`src/rtl/seq_detector_prog.sv`:
```
// Programmable serial bit-pattern detector: runtime-loadable pattern, length and
// overlap mode, with a one-cycle match pulse and a saturating match counter.
module seq_detector_prog #(
  parameter int          MAX_LEN       = 8,
  parameter int          CNT_W         = 8,
  parameter logic [15:0] RESET_PATTERN = 16'h000B,
  parameter int          RESET_LEN     = 4,
  parameter bit          RESET_OVERLAP = 1'b1,
  localparam int         LEN_W         = $clog2(MAX_LEN + 1)
) (
  input  logic               clk,
  input  logic               rst_n,
  input  logic               ena,
  input  logic               bit_in,
  input  logic               bit_valid,
  input  logic               cfg_load,
  input  logic [MAX_LEN-1:0] cfg_pattern,
  input  logic [LEN_W-1:0]   cfg_len,
  input  logic               cfg_overlap,
  input  logic               count_clear,
  output logic               match,
  output logic [CNT_W-1:0]   match_count,
  output logic               armed
);

  logic [MAX_LEN-1:0] r_hist, r_pat;
  logic [LEN_W-1:0]   r_fill, r_len;
  logic               r_ovl, r_match, r_armed;
  logic [CNT_W-1:0]   r_cnt;

  logic [MAX_LEN-1:0] w_hist_shift, w_mask, w_hist_nxt, w_pat_nxt;
  logic [LEN_W-1:0]   w_fill_inc, w_fill_nxt, w_len_nxt, w_len_clamp;
  logic               w_accept, w_hit, w_ovl_nxt;
  logic [CNT_W-1:0]   w_cnt_nxt;

  always_comb begin
    w_accept     = ena && bit_valid && !cfg_load;
    w_hist_shift = {r_hist[MAX_LEN-2:0], bit_in};
    w_fill_inc   = (r_fill == LEN_W'(MAX_LEN)) ? r_fill : r_fill + 1'b1;
    for (int i = 0; i < MAX_LEN; i++) w_mask[i] = (i < int'(r_len));
    // Only the newest len bits are compared; the fill gate keeps stale bits out.
    w_hit = w_accept && ((w_hist_shift & w_mask) == (r_pat & w_mask)) && (w_fill_inc >= r_len);

    if (cfg_len == '0)                     w_len_clamp = LEN_W'(1);
    else if (cfg_len > LEN_W'(MAX_LEN))    w_len_clamp = LEN_W'(MAX_LEN);
    else                                   w_len_clamp = cfg_len;

    // NOTE: every combinational output gets a default first so no latch is inferred.
    w_hist_nxt = r_hist;
    w_fill_nxt = r_fill;
    w_pat_nxt  = r_pat;
    w_len_nxt  = r_len;
    w_ovl_nxt  = r_ovl;
    w_cnt_nxt  = r_cnt;

    if (ena) begin
      if (cfg_load) begin
        w_pat_nxt  = cfg_pattern;
        w_len_nxt  = w_len_clamp;
        w_ovl_nxt  = cfg_overlap;
        w_hist_nxt = '0;
        w_fill_nxt = '0;
      end else if (bit_valid) begin
        w_hist_nxt = w_hist_shift;
        w_fill_nxt = (w_hit && !r_ovl) ? '0 : w_fill_inc;
      end
      if (w_hit && r_cnt != '1) w_cnt_nxt = r_cnt + 1'b1;
      if (count_clear)          w_cnt_nxt = '0;
    end
  end

  // NOTE: sequential state uses non-blocking assignments so all registers update together.
  always_ff @(posedge clk or negedge rst_n) begin
    if (!rst_n) begin
      r_hist  <= '0;
      r_fill  <= '0;
      r_pat   <= RESET_PATTERN[MAX_LEN-1:0];
      r_len   <= LEN_W'(RESET_LEN);
      r_ovl   <= RESET_OVERLAP;
      r_cnt   <= '0;
      r_match <= 1'b0;
      r_armed <= 1'b0;
    end else begin
      r_hist  <= w_hist_nxt;
      r_fill  <= w_fill_nxt;
      r_pat   <= w_pat_nxt;
      r_len   <= w_len_nxt;
      r_ovl   <= w_ovl_nxt;
      r_cnt   <= w_cnt_nxt;
      r_match <= w_hit;
      r_armed <= (w_fill_nxt >= w_len_nxt);
    end
  end

  assign match       = r_match;
  assign match_count = r_cnt;
  assign armed       = r_armed;

endmodule

```
`config.mk`:
```
export PLATFORM = ihp-sg13g2
export DESIGN_NAME = seq_detector_prog
export DESIGN_NICKNAME = d
export VERILOG_FILES = /design/src/rtl/seq_detector_prog.sv
export SDC_FILE = /design/constraint.sdc
export NUM_CORES = 1
export LEC_CHECK = 0
export ABC_AREA = 1
export ABC_CLOCK_PERIOD_IN_PS = 1700
export BUFFER_PORTS_ARGS = -buffer_cell sg13g2_buf_2
export CELL_PAD_IN_SITES_DETAIL_PLACEMENT = 1
export CELL_PAD_IN_SITES_GLOBAL_PLACEMENT = 2
export CORE_MARGIN = 25
export CORE_UTILIZATION = 30
export DETAILED_ROUTE_END_ITERATION = 8
export GPL_TIMING_DRIVEN = 0
export PLACE_DENSITY_LB_ADDON = 0.3
export SLEW_MARGIN = 5
export SYNTH_ARGS = -nofsm -noshare
export SYNTH_HDL_FRONTEND = slang
export SYNTH_SLANG_ARGS = --single-unit
```
`constraint.sdc`:
```
create_clock -name clk -period 1.7 [get_ports clk]
set_input_delay 0.34 -clock clk [delete_from_list [all_inputs] [get_ports clk]]
set_output_delay 0.34 -clock clk [all_outputs]
set_load 0.005 [all_outputs]
```
# [After elaboration in Yosys (flattened, before gate mapping)]
# Index checks and enable logic that the tools add are counted.
[totals] ff_bits=34 latch_bits=0 ram_bits=0 rom_bits=0 inputBits=20 out_inout_bits=10 elab_cells=53 n_memories=0
[op_classes] add_sub_neg=2 n_mul=0 div=0 n_lt_le_gt_ge=11 eq_ne=3 shift=0 mux=13 bitwise=2 reduce_logical=14
[op_table] operator="two-way mux 4 bit" n=9
[op_table] operator="bitwise AND 8 bit" n=2
[op_table] operator="< comparator 3 x 4 -> 1 bit (first input constant)" n=4
[op_table] operator="two-way mux 8 bit" n=2
[op_table] operator="two-way mux 7 bit" n=2
[op_table] operator="adder 8 x 1 -> 8 bit (second input constant)" n=1
[op_table] operator="== test 8 bit" n=1
[op_table] operator=">= comparator 4 bit" n=2
[op_table] operator="< comparator 1 x 4 -> 1 bit (first input constant)" n=2
[op_table] operator="< comparator 2 x 4 -> 1 bit (first input constant)" n=2
[op_table] operator="inequality test 8 bit (second input constant)" n=1
[op_table] operator="logical AND 1 bit" n=6
[op_table] operator="AND reduction 2 bit" n=3
[op_table] operator="adder 4 x 1 -> 4 bit (second input constant)" n=1
[op_table] operator="== test 4 bit (second input constant)" n=1
[op_table] operator="> comparator 4 bit (second input constant)" n=1
[op_table] operator="logical NOT 4 bit" n=1
[op_table] operator="nonzero test 2 bit" n=2
[op_table] operator="logical NOT 1 bit" n=2

# [Longest topological paths before layout]
# Gate-level depths: netlist (run 1).
[logic_depth] ltp_word=11 depth_mapped=18 mapped_depth_nobuf=18

# [Least setup slack after synthesis (run 1)]
# Ideal clock, no wire load.
[synth_timing] path_kind="input port to flip-flop" start="input ena" end="register r_armed, in the netlist armed" t_arrival_ps=1303 required_ps=1584 slack_ps=281 stages=16 n_path_buf=0 cell_sequence="inv_8 nor3_2 nand2_1 nor2_1 nand2_1 nor2_2 nand3_1 nand2_1 nand2_2 nand2_2 nand2_2 nand2_2 nand2_2 nor2_2 nand2_2 nand2_2"
[synth_via] elab_chain_cells=10 elab_cells_between_ends=11 cone_classes="order compare (1); mux (5); reduce/logical (5)"
[synth_lines] element="start, declared" line="13" source="input logic ena,"
[synth_lines] element="logical AND 1 bit (2 in series)" line="37" source="w_accept = ena && bit_valid && !cfg_load;"
[synth_lines] element="logical AND 1 bit (2 in series)" line="42" source="w_hit = w_accept && ((w_hist_shift & w_mask) == (r_pat & w_mask)) && (w_fill_inc >= r_len);"
[synth_lines] element="logical AND 1 bit" line="65" source="w_fill_nxt = (w_hit && !r_ovl) ? '0 : w_fill_inc;"
[synth_lines] element="two-way mux 4 bit" line="65"
[synth_lines] element="two-way mux 4 bit" line="63" source="end else if (bit_valid) begin"
[synth_lines] element="two-way mux 4 bit" line="57" source="if (cfg_load) begin"
[synth_lines] element="two-way mux 4 bit (*)" line="56" source="if (ena) begin"
[synth_lines] element="net w_fill_nxt[3]" line="32" source="logic [LEN_W-1:0] w_fill_inc, w_fill_nxt, w_len_nxt, w_len_clamp;"
[synth_lines] element=">= comparator 4 bit (*)" line="91" source="r_armed <= (w_fill_nxt >= w_len_nxt);"
[synth_lines] element="end signal, assigned" line="91"
[synth_lines] element="end, declared" line="28" source="logic r_ovl, r_match, r_armed;"
# The timed path passes the listed nets; every way through them passes the cells marked *.
# A chain may end at the register's enable or synchronous reset.

# [Worst setup path after layout (run 1)]
[layout_timing] start="register r_cnt[0], in the netlist match_count[0]" end="register r_cnt[6], in the netlist match_count[6]"
[layout_via] elab_chain_cells=4 elab_cells_between_ends=7 cone_classes="add/sub (1); eq/ne (1); mux (2); reduce/logical (3)"
[layout_lines] element="start, declared" line="29" source="logic [CNT_W-1:0] r_cnt;"
[layout_lines] element="start signal, assigned" line="89" source="r_cnt <= w_cnt_nxt;"
[layout_lines] element="branches (longest 4 deep; another with adder 8 x 1 -> 8 bit)"
# Several ways; the timed one is not identified. The select of a mux whose other input is x is not followed.

==> results.md, run 1 <==
- Initial DRC count: 43
- Starting Density: 31.4%
- Hold WS: 0.250 ns
- Layout Nets: 299
- FP Rows: 27
- CTS buffer count: 9
- Area Overhead vs Synth: 14.8%
- CP top delay family: simple AND/OR/NAND/NOR gates
- DR DRC count: 0
- CTS tree: done
- Crit path required time: 1.80 ns
- Die W: 156 um
- Hpwl dp: 5440 um
- Worst reg2reg path endpoint: match_count[6]
- Hold Crit Endpoint: r_pat[1]
- Tightest Pin Transition: 0.438 ns
- Grt total ovfl: 0
- Die Area: 24300 um^2
- Slowest cell on crit path: dfrbpq_1
- Fin util: 36.0%
- Core ar.: approximately 11000 um^2
- GP Congestion: 0.484
- Hold WC Path Type: primary input to flip-flop
- TritonCTS Sinks: 34
- Clk buf depth: 2
- WL/cell: 24.6 um
- Post-Syn Nets: 249
- Share of the synthesized area in the top cell type: 49.5%
- Fmax achieved: 0.664 GHz
- Via count: 1551
- WS Path Type: flip-flop to flip-flop
- Worst-skew pair later-pin latency: between 0.2 and 0.25 ns
- Peak supply drop: roughly 3800 uV
- Post-route insts no fill: 283
- Buf+Inv Stages, Crit Path: 2
- H-tree levels: 3
- #FFs+latches synth: 34
- HP Start: cfg_pattern[1]
- Rel. slew slack: 82.5%
- Fin. Hold Viols: 0
- Input/output buffers: 29
- Max-fanout violation count: 0
- RSZ-0062 raised after global routing: false
- WHS Path Cells: 2
- Placed cell count: 265
- Synth top area cells: dfrbpq_1, nand2_1, o21ai_1
- Total Wirelength: ~7000 um
- First-pass GRT wire length: roughly 11000 um
- N_taps: 0
- Finished layout cell area: 3860 um^2
- Hold-fix buffers, CTS: 0
- I/O pins: 30
- Detail Route Antenna Nets: 0
- Critical-path cell list: nand2_1 -> nor2_1 -> nand2_2 -> nor2_2 -> nand2_1 -> nor2_1 -> inv_1 -> o21ai_1 -> nand2_2 -> inv_1 -> a21oi_1 -> o21ai_1
- R2r setup slk: around 0.19 ns
- Outcome: completed
- Root Buffer: buf_4
- Worst EP arrival: 1.61 ns
- Pins over their slew limit: 0
- Post-route minimum period: between 1.5 and 2 ns
- Ys flop type: dfrbpq_1
- Yosys Warn Count: 1
- Most instantiated cells after synthesis: nand2_1, dfrbpq_1, inv_1, o21ai_1, nor2_1
- Biggest area consumer among synthesized cells: dfrbpq_1
- Crit share post-route: 88.6%
- Setup Viol. Count Final: 0
- Cts repair resizes: 0
- DP Area: 3680 um^2
- ANT cells: 0
- Startpoint Class: flip-flop
- Via-to-Cell Ratio: between 5 and 6
- Syn Std Cell Area: 3360 um^2
- Die height: 156 um
- Count of max-cap constraint violations: 0
- Post-synthesis sequential area ratio: 49.5%
- Clock Skew: 0.00613 ns
- R2R Path Start: match_count[0]
- Largest net degree at the start of global routing: 9
- Initial antenna violation count: 0
- Crit path largest cell delay: between 0.2 and 0.25 ns
- Synth cell types: 22
- CP Max Fanout: 6
- Pwr/cell area: 457 nW/um^2
- CP endpoint kind: flip-flop
- Vias in the first global route: roughly 1700
- Leak pwr: approximately 420 nW
- GRT Total Usage: approximately 4.2%
- Reg2reg path depth: 12
- CTS clk-pin slew, worst paths: 0.04 ns
- Avg Cell Area, Syn: between 10 and 15 um^2
- TritonRoute pass-1 iters: 4
- Syn Inst Count: 229
- Tot Pwr: 1.76 mW
- Share of cells above drive strength 1: between 20% and 30%
- Cell with the most instances after synthesis: nand2_1
layout make-up:
type,instances,area [um^2]
fill,792,6870
sequential,34,1670
multi-input combinational,167,1520
timing repair buffer,39,336
inverter,27,167
clock buffer,9,131
clock inverter,6,32.7
buffer,1,7.26
logic make-up after synthesis:
group / Yosys count / share of synthesized area [%]
flops: 34 / 49.5
simple gates: 122 / 30.0
mux: 5 / 2.70
xor+xnor: 10 / 4.32
buf+inv: 28 / 5.18
compound gates: 30 / 8.25
power breakdown:
group	total, mW	internal (mW)	switching (mW)
logic	0.176	0.0761	0.0994
registers	1.17	1.14	0.0290
clock network	0.419	0.205	0.214
layer usage:
layer   global-route usage (%)  wire [um]  vias to the layer above
Metal1                       -          -                      859
Metal2                    10.4       3900                      692
Metal3                    6.65       3060                        0
Metal4                       0          0                        0
Metal5                       0          0                        -
repair_timing:
item | 4_1_cts | 5_1_grt
hold endpoints to repair | 0 | 0
setup buffers | 0 | 3
endpoints found under the setup margin | 0 | 1
layout by cell type, fill, tap and decap left out, types with 7 or more instances in the layout:
| cell type | Yosys | layout |
|---|---|---|
| nor2_1 | 16 | 16 |
| nand3_1 | 10 | 10 |
| dfrbpq_1 | 34 | 34 |
| nand2_2 | 13 | 13 |
| a21oi_1 | 7 | 7 |
| buf_1 | 1 | 11 |
| buf_4 | 0 | 9 |
| inv_1 | 24 | 30 |
| o21ai_1 | 20 | 20 |
| buf_2 | 0 | 29 |
| nand2_1 | 67 | 67 |
state kept, by name, indices dropped and copies added (netlist names):
name         count
r_fill           4
match_count      8
match            1
r_len            4
armed            1
r_ovl            1
r_hist           7
r_pat            8
metrics by stage:
step                      TNS [ns]  setup slack, ns
after floorplan                  0            0.281
after global placement      -0.222           -0.133
after detailed placement    -0.333           -0.125
after CTS                        0            0.115
after global routing             0          0.00661
final                            0            0.193
worst max path at each step:
stage	start	to	slack, ns	depth (start not counted)
5_1_grt	match_count[0]	match_count[6]	0.007	12
4_1_cts	ena	armed	0.12	16
6_report	match_count[0]	match_count[6]	0.19	12
3_5_place_dp	ena	armed	-0.13	16
2_1_floorplan	ena	armed	0.28	16
3_3_place_gp	ena	armed	-0.13	16
worst register-to-register path, stage by stage (launching register included):
cell,delay [ns]
dfrbpq_1,0.21
nand2_1,0.10
nor2_1,0.11
nand2_2,0.08
nor2_2,0.09
nand2_1,0.09
nor2_1,0.10
inv_1,0.05
o21ai_1,0.15
nand2_2,0.16
inv_1,0.09
a21oi_1,0.06
o21ai_1,0.09
(Power assumes the default switching activity.)
==> run 2: changes to the inputs <==
--- a/config.mk
+++ b/config.mk
@@ -6,7 +6,7 @@
 export NUM_CORES = 1
 export LEC_CHECK = 0
 export ABC_AREA = 1
-export ABC_CLOCK_PERIOD_IN_PS = 1700
+export ABC_CLOCK_PERIOD_IN_PS = 1900
 export BUFFER_PORTS_ARGS = -buffer_cell sg13g2_buf_2
 export CELL_PAD_IN_SITES_DETAIL_PLACEMENT = 1
 export CELL_PAD_IN_SITES_GLOBAL_PLACEMENT = 2
==> constraint.sdc (replaced) <==
create_clock -name clk -period 1.9 [get_ports clk]
set_input_delay 0.38 -clock clk [delete_from_list [all_inputs] [get_ports clk]]
set_output_delay 0.38 -clock clk [all_outputs]
set_load 0.005 [all_outputs]
==> run 2 against run 1 <==
  * Core utilization shrank 0.20 points
  * Hold slack gained 0.042 ns
  * Critical path depth grew 4
  * Clock-buffer cell count is the same
  * Register-to-register slack gained 0.20 ns
  * Non-clock buffer count shrank 3
  * Clock power shrank 11%
  * Die area is the same
  * Combinational power shrank 11%
==> results.md, run 2 (synthesized netlist as in run 1, its figures left out) <==
- Outcome: completed (unchanged)
- R2R Path Start: match_count[0] (unchanged)
- Max-fanout violation count: 0 (unchanged)
- Hpwl dp: 5440 um (unchanged)
- Cts repair resizes: 0 (unchanged)
- HP Start: cfg_pattern[3] (was cfg_pattern[1])
- Clk buf depth: 2 (unchanged)
- Hold-fix buffers, CTS: 0 (unchanged)
- Share of cells above drive strength 1: 21.4% (was 21.2%)
- ANT cells: 0 (unchanged)
- CP Max Fanout: 8 (was 6)
- GRT Total Usage: 4.15% (unchanged)
- CTS buffer count: 9 (unchanged)
- R2r setup slk: 0.39 ns (was 0.19 ns)
- TritonRoute pass-1 iters: 4 (unchanged)
- Tot Pwr: 1.57 mW (was 1.76 mW)
- CP endpoint kind: flip-flop (unchanged)
- Peak supply drop: 3370 uV (was 3780 uV)
- Startpoint Class: primary input (was flip-flop)
- Vias in the first global route: 1675 (unchanged)
- Setup TNS Final: 0 ns (unchanged)
- Most frequent cells in the layout: nand2_1, dfrbpq_1, inv_1, buf_2, o21ai_1 (unchanged)
- Via-to-Cell Ratio: 5.51 (was 5.48)
- Die Area: 24300 um^2 (unchanged)
- Starting Density: 31.4% (unchanged)
- I/O pins: 30 (unchanged)
- Input/output buffers: 29 (unchanged)
- Via count: 1543 (was 1551)
- Fin. Hold Viols: 0 (unchanged)
- Crit share post-route: between 80% and 90%
- Largest net degree at the start of global routing: 9 (unchanged)
- Setup Viol. Count Final: 0 (unchanged)
- DR DRC count: 0 (unchanged)
- Clock Skew: 0.00655 ns (was 0.00613 ns)
- Pins over their slew limit: 0 (unchanged)
- Die W: 156 um (unchanged)
- Post-route minimum period: roughly 1.6 ns
- Leak pwr: 419 nW (was 417 nW)
- Grt total ovfl: 0 (unchanged)
- Detail Route Antenna Nets: 0 (unchanged)
- Initial DRC count: 53 (was 43)
- Tightest Pin Transition: 0.449 ns (was 0.438 ns)
- Total Wirelength: 6910 um (was 6960 um)
- Rel. slew slack: 82.1% (was 82.5%)
- Crit path from: ena (was match_count[0])
- Root Buffer: buf_4 (unchanged)
- Initial antenna violation count: 0 (unchanged)
- First-pass GRT wire length: 10800 um (unchanged)
- Placed cell count: 265 (unchanged)
- Core ar.: 10700 um^2 (unchanged)
- Worst EP arrival: 1.73 ns (was 1.61 ns)
- Post-CTS Setup Inserts: 0 (unchanged)
- N_taps: 0 (unchanged)
- Crit path required time: 2.02 ns (was 1.80 ns)
- WS Path Type: primary input to flip-flop (was flip-flop to flip-flop)
- H-tree levels: 3 (unchanged)
- RSZ-0062 raised after global routing: false (unchanged)
- GP Congestion: 0.484 (unchanged)
- WL/cell: 24.7 um (was 24.6 um)
- Fill count: 791 (was 792)
- Finished layout cell area: 3840 um^2 (was 3860 um^2)
- Hold WC Path Type: primary input to flip-flop (unchanged)
- CTS tree: done (unchanged)
- DP Area: 3680 um^2 (unchanged)
- Layout Nets: 296 (was 299)
- Die height: 156 um (unchanged)
- Count of max-cap constraint violations: 0 (unchanged)
- Area Overhead vs Synth: 14.2% (was 14.8%)
- Most common cell after layout, fill and taps aside: nand2_1 (unchanged)
- FP Rows: 27 (unchanged)
- TritonCTS Sinks: 34 (unchanged)
- CTS clk-pin slew, worst paths: 0.04 ns (about the same)
- Pwr/cell area: 410 nW/um^2 (was 457 nW/um^2)
- Fmax achieved: 0.621 GHz
- Worst-skew pair later-pin latency: 0.23 ns (about the same)
- Post-route insts no fill: 280 (was 283)
[run 2: cell types whose count changed in the layout (fill, tap and decap cells not counted), sizes merged]
| cell | change |
|---|---|
| buf | -3 |
[run 2: layout make-up]
| cell class | count | area [um^2] | area share [%] |
|---|---|---|---|
| repair buffers | 36 | 314 | 8.17 |
| flip-flops and latches | 34 | 1670 | 43.4 |
| clock inverters | 6 | 32.7 | 0.850 |
| inverters | 27 | 167 | 4.35 |
| clock buffers | 9 | 131 | 3.40 |
| plain buffers | 1 | 7.26 | 0.189 |
| multi-input cells | 167 | 1520 | 39.7 |
[run 2: worst paths after layout]
check                                      end  cells past startpoint
worst min-delay path                  r_pat[3]                      2
max in group asynchronous            r_hist[4]                      4
min in group asynchronous             r_pat[6]                      2
worst max-delay path                     armed                     16
worst max register to register  match_count[6]                     12
worst min register to register        r_pat[0]                      2
[run 2: critical path, stage by stage]
cell	delay, ns
buf_2	0.10
inv_8	0.05
nor3_2	0.26
nand2_1	0.11
nor2_1	0.07
nand2_1	0.07
nor2_2	0.06
nand3_1	0.17
nand2_1	0.08
nand2_2	0.05
nand2_2	0.04
nand3_1	0.11
nand2_1	0.07
nor2_2	0.04
nand2_2	0.03
nand2_2	0.04
[run 2: power breakdown]
part	internal (mW)	switching, mW
clock	0.183	0.188
sequential	1.02	0.0256
combinational	0.0674	0.0889
[run 2: metrics by stage]
step                worst slack (ns)  hold WS [ns]  utilization (%)
floorplan                      0.441         0.268                -
global placement              0.0269         0.290             33.8
detailed placement            0.0348         0.293             34.3
CTS                            0.275         0.280             35.8
global route                   0.131         0.262             35.8
finish                         0.289         0.293             35.8
[run 2: routing by layer]
layer	routed length, um	GRT usage [%]	part of all wire (%)	vias up
Metal2	3870	10.4	56	683
Metal4	5	0	0.072	0
Metal3	3040	6.65	44	4
Metal1	-	-	-	856
Metal5	0	0	0	-
==> run 3: changes to the inputs <==
--- a/config.mk
+++ b/config.mk
@@ -5,8 +5,8 @@
 export SDC_FILE = /design/constraint.sdc
 export NUM_CORES = 1
 export LEC_CHECK = 0
-export ABC_AREA = 1
-export ABC_CLOCK_PERIOD_IN_PS = 1900
+export ABC_AREA = 0
+export ABC_CLOCK_PERIOD_IN_PS = 1500
 export BUFFER_PORTS_ARGS = -buffer_cell sg13g2_buf_2
 export CELL_PAD_IN_SITES_DETAIL_PLACEMENT = 1
 export CELL_PAD_IN_SITES_GLOBAL_PLACEMENT = 2
==> constraint.sdc (replaced) <==
create_clock -name clk -period 1.5 [get_ports clk]
set_input_delay 0.3 -clock clk [delete_from_list [all_inputs] [get_ports clk]]
set_output_delay 0.3 -clock clk [all_outputs]
set_load 0.005 [all_outputs]
==> run 3 against run 2 <==
  * The run now ends with setup timing unresolved
  * Non-clock buffer count increased by 28
  * Combinational power up 37%
  * Wire length up 1.5%
  * Synthesized cell count shrank 17%
  * Setup slack worse by 0.31 ns
  * Final cell count fell by 5.0%
  * Global-route usage hardly changed
  * First-iteration DRC count is 60% higher
  * Power is 28% higher
  * Critical path depth down 6
  * Register-to-register slack worse by 0.41 ns
  * Largest cell class unchanged
==> results.md, run 3 <==
- Input/output buffers: 29 (unchanged)
- R2r setup slk: -0.02 ns (was 0.39 ns)
- CP top delay family: simple AND/OR/NAND/NOR gates (unchanged)
- Share of the synthesized area in the top cell type: 51.7% (was 49.5%)
- CTS buffer count: 9 (unchanged)
- Count of max-cap constraint violations: 0 (unchanged)
- Hpwl dp: 5310 um (was 5440 um)
- Hold-fix buffers, CTS: 0 (unchanged)
- Outcome: complete, but fails checks (was completed)
- Hold Crit Endpoint: r_ovl (was r_pat[3])
- CP endpoint kind: flip-flop (unchanged)
- Synth top area cells: dfrbpq_1, o21ai_1, nand2_1 (was dfrbpq_1, nand2_1, o21ai_1)
- GP Congestion: 0.505 (was 0.484)
- Die W: 154 um (was 156 um)
- Slowest cell on crit path: dfrbpq_2 (was nor3_2)
- Largest net degree at the start of global routing: 9 (unchanged)
- Cell with the most instances after synthesis: dfrbpq_1 (was nand2_1)
- Post-route minimum period: 1.52 ns
- Failing checks: setup timing
- Total Wirelength: 7010 um (was 6910 um)
- Stages on worst setup path: 10 (was 16)
- Fin. Hold Viols: 0 (unchanged)
- Crit path required time: 1.61 ns (was 2.02 ns)
- Root Buffer: buf_4 (unchanged)
- Syn Inst Count: 191 (was 229)
- Die Area: 23600 um^2 (was 24300 um^2)
- TritonRoute pass-1 iters: 4 (unchanged)
- N_taps: 0 (unchanged)
- Most common cell after layout, fill and taps aside: buf_2 (was nand2_1)
- Critical-path cell list: buf_1 -> mux2_2 -> a21o_1 -> nand3_1 -> a221oi_1 -> buf_2 -> nor4_2 -> and2_2 -> nor2b_1 -> mux2_1 (was buf_2 -> inv_8 -> nor3_2 -> nand2_1 -> nor2_1 -> nand2_1 -> nor2_2 -> nand3_1 -> nand2_1 -> nand2_2 -> nand2_2 -> nand3_1 -> nand2_1 -> nor2_2 -> nand2_2 -> nand2_2)
- WL/cell: 26.4 um (was 24.7 um)
- Crit path largest cell delay: 0.23 ns (was 0.26 ns)
- FP Rows: 27 (unchanged)
- Die height: 154 um (was 156 um)
- Hold WC Path Type: primary input to flip-flop (unchanged)
- Area Overhead vs Synth: 21.6% (was 14.2%)
- Pwr/cell area: 513 nW/um^2 (was 410 nW/um^2)
- Layout Nets: 282 (was 296)
- Detail Route Antenna Nets: 0 (unchanged)
- Worst-skew pair later-pin latency: 0.23 ns (about the same)
- Core ar.: 10500 um^2 (was 10700 um^2)
- Avg Cell Area, Syn: 16.9 um^2 (was 14.7 um^2)
- Startpoint Class: flip-flop (was primary input)
- Post-synthesis sequential area ratio: 51.7% (was 49.5%)
- DR DRC count: 0 (unchanged)
- Syn Std Cell Area: 3220 um^2 (was 3360 um^2)
- Worst EP arrival: 1.63 ns (was 1.73 ns)
- Setup WS post-layout: -0.0216 ns (was 0.289 ns)
- Biggest area consumer among synthesized cells: dfrbpq_1 (unchanged)
- Peak supply drop: 4130 uV (was 3370 uV)
- Most instantiated cells after synthesis: dfrbpq_1, o21ai_1, nand2_1, inv_1, a21oi_1 (was nand2_1, dfrbpq_1, inv_1, o21ai_1, nor2_1)
- Vias in the first global route: 1651 (was 1675)
- Top Metal Used: Metal5 (was Metal4)
- Ys flop type: dfrbpq_1 (unchanged)
- Setup Viol. Count Final: 2 (was 0)
- I/O pins: 30 (unchanged)
- Yosys Warn Count: 1 (unchanged)
- CP Max Fanout: 7 (was 8)
- Metal3 wire len: 3220 um (was 3040 um)
- Initial antenna violation count: 0 (unchanged)
- CTS clk-pin slew, worst paths: 0.04 ns (about the same)
- Leak pwr: 407 nW (was 419 nW)
- Crit share post-route: 101%
- Buf+Inv Stages, Crit Path: 2 (unchanged)
- CTS tree: done (unchanged)
- Tot Pwr: 2.01 mW (was 1.57 mW)
- Grt total ovfl: 0 (unchanged)
- #FFs+latches synth: 34 (unchanged)
- Starting Density: 30.6% (was 31.4%)
- HP Start: cfg_overlap (was cfg_pattern[3])
- TritonCTS Sinks: 34 (unchanged)
- RSZ-0062 raised after global routing: true (was false)
- Max-fanout violation count: 0 (unchanged)
- Clk buf depth: 2 (unchanged)
- Clock Skew: 0.00616 ns (was 0.00655 ns)
- Reg2reg path depth: 10 (was 12)
- Finished layout cell area: 3920 um^2 (was 3840 um^2)
- Rel. slew slack: 90.2% (was 82.1%)
- Tightest Pin Transition: 0.246 ns (was 0.449 ns)
- First-pass GRT wire length: 10700 um (was 10800 um)
- R2R Path Start: r_fill[1] (was match_count[0])
- Fmax achieved: 0.657 GHz
- Post-Syn Nets: 211 (was 249)
- Synth cell types: 26 (was 22)
- Share of cells above drive strength 1: 23.3% (was 21.4%)
- Via count: 1549 (was 1543)
- WHS Path Cells: 2 (unchanged)
- DP Area: 3570 um^2 (was 3680 um^2)
- H-tree levels: 3 (unchanged)
- Pins over their slew limit: 0 (unchanged)
- Metal2 WL: 3690 um (was 3870 um)
- Most frequent cells in the layout: buf_2, buf_1, o21ai_1, dfrbpq_1, inv_1 (was nand2_1, dfrbpq_1, inv_1, buf_2, o21ai_1)
- DP Worst Slack: -0.319 ns (was 0.0348 ns)
- Via-to-Cell Ratio: 5.82 (was 5.51)
- Initial DRC count: 85 (was 53)
- Worst reg2reg path endpoint: match_count[6] (unchanged)
- ANT cells: 0 (unchanged)
- Metal4 routed WL: 87 um (was 5 um)
- GRT Total Usage: 4.14% (was 4.15%)
- WS Path Type: flip-flop to flip-flop (was primary input to flip-flop)
run 3: final cells by class:
type	count	area, um^2
fillers	769	6620
flip-flops and latches	34	1680
multi-input cells	136	1450
repair buffers	60	503
clock buffers	9	131
inverters	16	87.1
plain buffers	5	36.3
clock inverters	6	32.7
run 3: report_power, final:
| part | switching (mW) | internal, mW |
|---|---|---|
| Sequential | 0.0343 | 1.30 |
| Clock | 0.229 | 0.232 |
| Combinational | 0.113 | 0.101 |
| Total | 0.377 | 1.63 |
run 3: worst reg2reg max path, stage by stage, from the launching register on:
cell	delay (ns)
dfrbpq_2	0.23
buf_1	0.09
mux2_2	0.17
a21o_1	0.12
nand3_1	0.04
a221oi_1	0.11
buf_2	0.13
nor4_2	0.15
and2_2	0.15
nor2b_1	0.11
mux2_1	0.11
run 3: worst max-delay path by stage:
stage / slack [ns] / startpoint / endpoint
3_3_place_gp: -0.20 / ena / armed
3_5_place_dp: -0.32 / ena / armed
6_report: -0.02 / r_fill[1] / match_count[6]
5_1_grt: -0.12 / r_fill[1] / match_count[4]
2_1_floorplan: 0.05 / bit_in / match_count[6]
4_1_cts: 0.006 / r_fill[1] / armed
run 3: logic make-up (layout without fill, tap and decap cells):
kind of cell              count (synthesis)  count (layout)  share of synthesized area [%]
DFF                                      34              34                           51.7
AOI/OAI and AO/OA                        62              62                           19.2
muxes                                     9               9                           5.18
buffers and inverters                    21              96                           3.83
and+or+nand+nor                          56              56                           16.0
xor gates and xnor gates                  9               9                           4.05
run 3: repair_timing:
action / in CTS / in global routing
cloned: 0 / 0
setup buffers: 7 / 12
resized for setup: 10 / 4
pin swaps: 6 / 12
setup endpoints to repair: 9 / 9
run 3: per-layer routing:
layer   global-route usage, %  vias to the layer above
Metal1                      -                      843
Metal2                   9.69                      692
Metal3                   7.13                       12
Metal4                      0                        2
Metal5                      0                        -
run 3: through the flow:
stage	cells	hold slack (ns)	utilization [%]	setup TNS [ns]
finish	266	0.211	37.2	-0.0340
global placement	220	0.276	33.1	-1.27
floorplan	191	0.263	-	0
global route	266	0.183	37.2	-0.789
detailed placement	232	0.287	33.9	-2.50
CTS	254	0.197	36.2	0
